$ cat config.mk
export PLATFORM = ihp-sg13g2
export DESIGN_NAME = pc_stack
export DESIGN_NICKNAME = d
export VERILOG_FILES = /design/src/rtl/pc_stack.sv
export SDC_FILE = /design/constraint.sdc
export NUM_CORES = 1
export LEC_CHECK = 0
export BUFFER_PORTS_ARGS = -buffer_cell sg13g2_buf_1
export CORE_MARGIN = 24
export CORE_UTILIZATION = 50
export CTS_BUF_LIST = sg13g2_buf_8
export CTS_CLUSTER_DIAMETER = 30
export CTS_CLUSTER_SIZE = 7
export DETAILED_ROUTE_END_ITERATION = 8
export PLACE_DENSITY_LB_ADDON = 0.25
export SLEW_MARGIN = 20
export SYNTH_ARGS = -nofsm -noshare
export SYNTH_HDL_FRONTEND = slang
export SYNTH_SLANG_ARGS = --single-unit
$ cat constraint.sdc
create_clock -name clk -period 1.8 [get_ports clk]
set_clock_uncertainty 0.1 [all_clocks]
set_input_delay 0.27 -clock clk [delete_from_list [all_inputs] [get_ports clk]]
set_output_delay 0.27 -clock clk [all_outputs]
set_load 0.01 [all_outputs]
$ cat src/rtl/pc_stack.sv
// pc_stack: LIFO return-address stack with a circular top pointer.
// Storage is a DEPTH x W register array; pushes and pops only move the
// pointer, so entries are never shifted.
// Optional build macro PC_STACK_WRAP_EN: when defined, a PUSH on a full
// stack overwrites the oldest entry instead of being dropped.
module pc_stack #(
   parameter int W     = 11,
   parameter int DEPTH = 8
) (
   input  logic                     clk,
   input  logic                     rst,
   input  logic [1:0]               ctl,
   input  logic [W-1:0]             din,
   input  logic                     err_clr,
   output logic [W-1:0]             dout,
   output logic [$clog2(DEPTH):0]   count,
   output logic                     empty,
   output logic                     full,
   output logic                     ovf,
   output logic                     unf
);

   localparam int AW = $clog2(DEPTH);
   localparam int CW = AW + 1;

   localparam logic [1:0] OP_NOP  = 2'b00;
   localparam logic [1:0] OP_PUSH = 2'b01;
   localparam logic [1:0] OP_POP  = 2'b10;
   localparam logic [1:0] OP_REPL = 2'b11;

`ifdef PC_STACK_WRAP_EN
   localparam bit WRAP_EN = 1'b1;
`else
   localparam bit WRAP_EN = 1'b0;
`endif

   logic [W-1:0]  mem [DEPTH];
   logic [AW-1:0] top_reg, top_next;
   logic [CW-1:0] count_reg, count_next;
   logic          ovf_reg, ovf_next;
   logic          unf_reg, unf_next;

   logic          wr_en;
   logic [AW-1:0] wr_addr;
   logic [AW-1:0] ptr_inc;
   logic [AW-1:0] ptr_dec;
   logic          set_ovf;
   logic          set_unf;

   assign ptr_inc = top_reg + AW'(1);
   assign ptr_dec = top_reg - AW'(1);

   assign empty = (count_reg == '0);
   assign full  = (count_reg == CW'(DEPTH));
   assign count = count_reg;
   assign ovf   = ovf_reg;
   assign unf   = unf_reg;
   assign dout  = empty ? '0 : mem[top_reg];

   // Decode the operation into pointer/count updates and an array write.
   // The slot just above the top is also the oldest entry when full, so a
   // wrapping push needs no special addressing.
   always_comb begin
      top_next   = top_reg;
      count_next = count_reg;
      wr_en      = 1'b0;
      wr_addr    = top_reg;
      set_ovf    = 1'b0;
      set_unf    = 1'b0;
      case (ctl)
         OP_PUSH: begin
            if (full) begin
               set_ovf = 1'b1;
            end
            if (!full || WRAP_EN) begin
               top_next = ptr_inc;
               wr_en    = 1'b1;
               wr_addr  = ptr_inc;
               if (!full) begin
                  count_next = count_reg + CW'(1);
               end
            end
         end
         OP_POP: begin
            if (empty) begin
               set_unf = 1'b1;
            end else begin
               top_next   = ptr_dec;
               count_next = count_reg - CW'(1);
            end
         end
         OP_REPL: begin
            if (empty) begin
               // Nothing to replace: behave as a push and flag the underflow.
               set_unf    = 1'b1;
               top_next   = ptr_inc;
               count_next = count_reg + CW'(1);
               wr_en      = 1'b1;
               wr_addr    = ptr_inc;
            end else begin
               wr_en   = 1'b1;
               wr_addr = top_reg;
            end
         end
         default: begin
            // OP_NOP: hold everything.
         end
      endcase
   end

   // Sticky error flags: a new error in the same cycle wins over err_clr.
   always_comb begin
      ovf_next = set_ovf | (ovf_reg & ~err_clr);
      unf_next = set_unf | (unf_reg & ~err_clr);
   end

   // Pointer, occupancy and flags; cleared immediately by rst.
   always_ff @(posedge clk or posedge rst) begin
      if (rst) begin
         top_reg   <= '0;
         count_reg <= '0;
         ovf_reg   <= 1'b0;
         unf_reg   <= 1'b0;
      end else begin
         top_reg   <= top_next;
         count_reg <= count_next;
         ovf_reg   <= ovf_next;
         unf_reg   <= unf_next;
      end
   end

   // Entry array: not reset, its contents are hidden while the stack is empty.
   always_ff @(posedge clk) begin
      if (wr_en && !rst) begin
         mem[wr_addr] <= din;
      end
   end

endmodule

---- After elaboration in Yosys (flattened, before gate mapping) ----
Memories as Yosys holds them, arrays and structs flattened.
Index checks and enable logic that the tools add are counted.
operators by class
  $add $sub $neg .......................... 4
  equality and inequality tests ........... 7
  muxes and demuxes ....................... 18
  bitwise gates (word level) .............. 5
  reductions and logical operators ........ 7
operators with widths
  operator                                                                number
  4-bit two-way mux                                                       3
  4-bit case mux with 3 select lines                                      1
  11-bit two-way mux                                                      1
  3-bit two-way mux                                                       3
  3-bit case mux with 3 select lines                                      1
  1-bit two-way mux                                                       7
  2-bit inequality test (second input constant)                           3
  3-bit case mux with 2 select lines                                      1
  4-bit by 1-bit adder with 4-bit output (second input constant)          1
  2-bit equality test (second input constant)                             2
  4-bit equality test (second input constant)                             1
  4-bit logical NOT                                                       1
  4-bit AND reduction                                                     1
  4-bit by 1-bit subtractor with 4-bit output (second input constant)     1
  3-bit by 1-bit adder with 3-bit output (second input constant)          1
  3-bit nonzero test                                                      1
  3-bit by 1-bit subtractor with 3-bit output (second input constant)     1
  1-bit AND                                                               2
  2-bit by 1-bit equality test with 1-bit output (second input constant)  1
  1-bit bitwise OR                                                        2
  1-bit case mux with 2 select lines                                      1
  2-bit AND reduction                                                     1
  2-bit OR reduction                                                      1
  1-bit logical AND                                                       1
  2 further kinds                                                         2
storage, ports and cells
  flip-flop bits (word level) ............. 9
  bits in writable memories ............... 88
  input bits .............................. 16
  output and inout port bits .............. 19
  logic and storage cells ................. 46
  memories kept ........................... 1
memory list
  name  depth  width  read ports  clocked after memory_dff  wr ports  line  source
  mem   8      11     1           0                         1         37    logic [W-1:0] mem [DEPTH];

---- Depth between registers and ports, before layout ----
Gate-level depths: netlist of the first run.
  word-level depth ........................ 6
  depth in mapped cells ................... 9
  depth with buffers taken out ............ 6

---- Least setup slack after synthesis of the first run ----
No wires, ideal clock.
  kind .................................... register to register
  start point ............................. reg count_reg[0], in the netlist count[0]
  end point ............................... mem mem[2][10]
  setup time .............................. 0.122 ns
  arrival time ............................ 1.337 ns
  required time ........................... 1.578 ns
  slack ................................... 0.241 ns
  stages on the path, launching flop included .. 9
  path buffers ............................ 3
  cell sequence ........................... dfrbpq_1 > buf_8 > or3_1 > a221oi_1 > buf_2 > xnor2_1 > nor3_1 > buf_4 > mux2_1
between the ends
  word-level cells in the longest chain between the ends .. 6
  elaborated cells on any way between the ends .. 10
  classes of those cells .................. eq/ne: 1; mux: 7; reduce/logical: 2
RTL lines
  what                                     line  source
  from (decl)                              39    logic [CW-1:0] count_reg, count_next;
  from (signal assigned)                   126   count_reg <= count_next;
  4-bit equality test                      54    assign full = (count_reg == CW'(DEPTH));
  1-bit two-way mux                        75    if (!full || WRAP_EN) begin
  1-bit case mux with 2 select lines       70    case (ctl)
  1-bit logical AND                        134   if (wr_en && !rst) begin
  1-bit two-way mux                        134
  1-bit two-way mux (not written as such)  135   mem[wr_addr] <= din;
  to (decl)                                37
Parallel ways exist; a longest one is shown, timed or not.

---- Worst setup path after layout of the first run ----
  start point ............................. reg top_reg[0]
  end point ............................... out dout[5]
between the ends
  word-level cells in the longest chain between the ends .. 2
RTL lines
  what                    line  source
  from (decl)             38    logic [AW-1:0] top_reg, top_next;
  from (signal assigned)  125   top_reg <= top_next;
  memory read 8 x 11 bit  n/a
  11-bit two-way mux      58    assign dout = empty ? '0 : mem[top_reg];
  to (decl)               15    output logic [W-1:0] dout,
Every way passes these cells.

==> impl_metrics.py, run 1 <==
metrics = {
    "synthesis": {
        "synth_most_common_cell": "dfrbpq_1",
        "synthTopCellsByCount": "dfrbpq_1, mux2_1, nand2_1, o21ai_1",
        "synth_area_um2": 8890,
        "ys_seq_area_share_pct": 53.5,
        "ys.flop_type": "dfrbpq_1",
        "synthDistinctLibCells": 29,
        "synth_warnings": 1,
        "postSynthAreaPerCell_um2": 21.5,
        "synth_seq_cells": 97,
        "synth_top_area_share_pct": 53.5,
        "synthesis.instances": 413,
        "ys_top_cells_by_area": "dfrbpq_1, mux2_1, mux4_1, nand2_1, a22oi_1",
        "yosysTopAreaCell": "dfrbpq_1",
    },
    "route": {
        "routedWlPerCell_um": 27.8,
        "vias": 3444,
        "drt.antenna.violating_nets": 0,
        "initialDrtViolationCount": 178,
        "vias_per_cell": 5.99,
        "drcViolationCount": 0,
        "firstDrtPassIters": 4,
        "wl_um": 16000,
    },
    "sta": {
        "finalCritPeriodShare_pct": 94.4,
        "setup_tns_ps": 0,
        "setup_violations": 0,
        "min_period_ps": 1700,
        "whs_ps": 142,
        "tightest_slew_ps": 302,
        "fmax_mhz": 589,
        "hold_viol": 0,
        "drv_fanout": 1,
        "maxSlewHeadroom_pct": 87.9,
        "slew_viol_final": 0,
    },
    "clock_tree": {
        "path_clk_slew_ps": 30,
        "clockBufferDepth": 2,
        "cts_root_buf": "buf_8",
        "hold_buffers": 0,
        "insertion_delay_ps": 230,
        "cts_buffers": 17,
        "cts_tree": "built",
        "clock_sink_count": 97,
        "h-tree-depth": 4,
    },
    "finish": {
        "syn_to_final_growth_pct": 16.3,
        "fin_nets": 578,
        "layout-drive-gt1-share_pct": 7.65,
        "final_util_pct": 60.5,
        "largest_register_ffs": 88,
        "stdcell_count": 575,
        "num_antenna_cells": 0,
    },
    "place": {
        "place_inst": 539,
        "dp_hpwl_um": 12000,
        "routabilityCongestion": 0.508,
        "portBuffers": 34,
    },
    "floorplan": {
        "core_um2": 17100,
        "num_rows": 34,
        "die_w_um": 181,
        "tap_cells": 0,
        "initial_core_util_pct": 52.0,
        "num_io_pins": 35,
        "dieArea_um2": 32900,
        "chipHeight_um": 181,
    },
    "critical_path": {
        "critPathMaxFanout": 8,
        "criticalPathCategory": "reg -> out",
        "arrival_ps": 1330,
        "cp-end-kind": "output port",
        "critPathLaunchType": "flip-flop",
        "cp.required_ps": 1430,
    },
    "power_and_ir_drop": {
        "ir_drop_mv": 11.6,
        "p_total_uw": 8710,
        "p_leak_uw": 0.475,
        "power_density_nw_per_um2": 842,
    },
    "status": {
        "outcome": "finished, violations left",
        "violations": "fanout limit",
    },
    "grt": {
        "grt-ovfl-total": 0,
        "antenna_found_initial": 0,
        "grt_max_degree": 17,
        "grt_first_pass_wirelength_um": 24900,
        "track_usage_pct": 6.65,
        "grt_pass1_vias": 3521,
    },
    "hold_path": {
        "min_path_type": "in -> reg",
    },
    "run": {
        "cap_violations": 0,
    },
}
## area by class of cell
cell class | count | area, µm²
clock inverter | 15 | 81.6
clock buffer | 17 | 401
multi-input combinational | 266 | 3690
sequential | 97 | 4750
timing repair buffer | 85 | 737
inverter | 7 | 38.1
tie | 88 | 639
fill | 888 | 6750
## worst max-delay path: stages (launching register included)
cell and delay (ps):
dfrbpq_1 250, buf_2 160, buf_4 190, mux4_1 250, nand2_1 40, a21oi_1 90, buf_1 110
## final timing paths
kind                             from          to  slack (ps)  cells past startpoint
setup / recovery           top_reg[0]     dout[5]         100                      6
hold / removal                err_clr         ovf         140                      3
setup reg to reg             count[0]   mem[2][9]         110                      8
hold reg to reg             mem[5][6]   mem[5][6]         200                      2
max in group asynchronous         rst         ovf        1090                      3
min in group asynchronous         rst  top_reg[1]         260                      2
## layer usage
metal   up-vias  GRT usage (%)  routed length [µm]
Metal1     1803              -                   -
Metal2     1560           16.2                8040
Metal3       81           10.9                7450
Metal4        0              0                 521
Metal5        -              0                   0
## what timing repair did
item,4_1_cts,5_1_grt
setup buffers,0,4
setup endpoints to repair,0,67
resized for setup,0,18
## through the flow
step	cell area [µm²]	setup WS, ps
floorplan	9520	241
global placement	9760	40.2
detailed placement	9760	49.2
CTS	10200	7.16
global route	10300	-4.36
finish	10300	101
## where the power goes
group / switching (µW) / internal (µW)
combinational: 1210 / 1470
clock: 560 / 714
sequential: 428 / 4330
total: 2190 / 6510
## layout by cell type (no fill, tap or decap), drive strengths merged
cell type / n
buf: 102
dfrbpq: 97
tiehi: 88
mux2: 66
nand2: 50
o21ai: 30
a22oi: 26
inv: 22
mux4: 22
a21oi: 18
nor2: 12
nor3: 6
xnor2: 6
nor2b: 6
nand3: 4
or3: 3
a221oi: 3
a21o: 3
nand3b: 2
nand2b: 2
or2: 2
and2: 2
and3: 1
nor4: 1
nand4: 1
## logic make-up after synthesis
group,after synthesis,share of synthesized area (%)
xor+xnor,6,0.980
compound gates,80,8.99
mux,88,22.9
flops,97,53.5
other cells,1,0.0816
buf+inv,49,5.02
simple gates,92,8.57
Note: power is estimated with default switching activity, not from simulation.
==> inputs of run 2 (changes only) <==
- CORE_ASPECT_RATIO: not set -> 2
==> impl_metrics.py, run 2 (synthesis results as in run 1) <==
metrics = {
    "finish": {
        "layout-drive-gt1-share_pct": 6.79,
        "num_antenna_cells": 0,
        "largest_register_ffs": 88,
        "fin_nets": 577,
        "fill_cells": 883,
        "final_cell_mix": "dfrbpq_1, tiehi, mux2_1",
        "syn_to_final_growth_pct": 16.1,
        "final_common_cell": "dfrbpq_1",
        "final_util_pct": 59.2,
        "stdcell_count": 574,
    },
    "run": {
        "cap_violations": 0,
    },
    "status": {
        "violations": "fanout limit",
        "outcome": "finished, violations left",
    },
    "power_and_ir_drop": {
        "comb_power_share_pct": 30.9,
        "p_leak_uw": 0.503,
        "ir_drop_mv": 10.9,
        "switching_share_pct": 25.9,
        "power_density_nw_per_um2": 850,
        "pwr-share-seq_pct": 54.6,
        "internal-power_uw": 6500,
        "switching_power_uw": 2270,
        "p_clk_share_pct": 14.6,
    },
    "route": {
        "routedWlPerCell_um": 28.6,
        "wl_um": 16400,
        "firstDrtPassIters": 4,
        "initialDrtViolationCount": 214,
        "drcViolationCount": 0,
        "vias_per_cell": 6.24,
        "drt.antenna.violating_nets": 0,
        "vias": 3583,
    },
    "clock_tree": {
        "clock_sink_count": 97,
        "cts_tree": "built",
        "hold_buffers": 0,
        "path_clk_slew_ps": 30,
        "cts_buffers": 17,
        "cts_root_buf": "buf_8",
        "clockBufferDepth": 2,
        "insertion_delay_ps": 230,
        "h-tree-depth": 4,
    },
    "floorplan": {
        "dieArea_um2": 33700,
        "core_um2": 17400,
        "die_w_um": 142,
        "chipHeight_um": 237,
        "num_io_pins": 35,
        "tap_cells": 0,
        "initial_core_util_pct": 51.0,
        "num_rows": 49,
    },
    "critical_path": {
        "arrival_ps": 1370,
        "cp-end-kind": "output port",
        "cp.required_ps": 1430,
        "criticalPathCategory": "reg -> out",
        "critPathMaxFanout": 7,
        "critPathLaunchType": "flip-flop",
    },
    "grt": {
        "track_usage_pct": 6.96,
        "grt_first_pass_wirelength_um": 25400,
        "grt-ovfl-total": 0,
        "antenna_found_initial": 0,
        "grt_max_degree": 17,
        "grt_pass1_vias": 3565,
    },
    "place": {
        "dp_hpwl_um": 12500,
        "portBuffers": 34,
        "routabilityCongestion": 0.529,
        "place_inst": 538,
    },
    "sta": {
        "setup_violations": 0,
        "maxSlewHeadroom_pct": 87.6,
        "drv_fanout": 1,
        "finalCritPeriodShare_pct": 96.8,
        "tightest_slew_ps": 311,
        "rsz0062_at_grt": "true",
        "min_period_ps": 1740,
        "fmax_mhz": 574,
        "hold_viol": 0,
        "slew_viol_final": 0,
    },
    "hold_path": {
        "min_path_type": "in -> reg",
    },
}
## run 2: changes by cell type in the layout (fill, tap and decap cells not counted), moves of 2 or more
cell and delta:
buf_4 -5, buf_1 +4, buf_2 -2, buf_8 +2
## run 2: timing repair
action                                  4_1_cts  5_1_grt
gates cloned                                  0        0
endpoints found under the hold margin         0        0
pin swaps                                     0        3
setup buffers                                 0        4
resized for setup                             2        6
endpoints found under the setup margin        6       66
## run 2: final cells by class
class,instances,area (µm²),share of cell area (%)
Clock inverter,15,81.6,0.791
Timing Repair Buffer,84,722,7.00
Sequential cell,97,4750,46.1
Tie cell,88,639,6.19
Clock buffer,17,401,3.89
Multi-Input combinational cell,266,3690,35.7
Inverter,7,38.1,0.369
## run 2: path summary, 6_finish.rpt
| path | from | to | slack, ps | cells after the start |
|---|---|---|---|---|
| max reg2reg | count[2] | mem[4][8] | 120 | 6 |
| min reg2reg | mem[7][5] | mem[7][5] | 200 | 2 |
| min | err_clr | ovf | 140 | 3 |
| max in group asynchronous | rst | count[2] | 1120 | 3 |
| min in group asynchronous | rst | count[3] | 280 | 2 |
| max | top_reg[0] | dout[9] | 60 | 6 |
## run 2: per-layer routing
layer	GRT usage [%]	routed length [µm]	up-vias
Metal3	9.70	6700	113
Metal2	19.1	9220	1653
Metal1	-	-	1812
Metal5	0	12	-
Metal4	0.165	516	5
## run 2: power by group through the flow
stage,clock (µW),combinational [µW],sequential (µW)
floorplan,0,2090,4610
finish,1280,2710,4780
global route,1380,2960,4870
global placement,0,2640,4780
CTS,1300,2700,4790
detailed placement,0,2670,4820
## run 2: critical path, cell delays in order, from the launching register on
cell and delay (ps):
dfrbpq_1 230, buf_2 180, buf_2 220, mux4_1 270, nand2_1 50, a21oi_1 70, buf_1 120
## run 2: per-stage QoR
stage	TNS (ps)	total power (µW)	hold slack, ps	worst slack [ps]	instance area (µm²)
2_1_floorplan	0	6700	173	241	9520
3_3_place_gp	0	7420	182	108	9770
3_5_place_dp	0	7490	193	68.1	9770
4_1_cts	0	8790	133	17.6	10300
5_1_grt	-238	9210	137	-40.7	10300
6_report	0	8770	139	57.3	10300
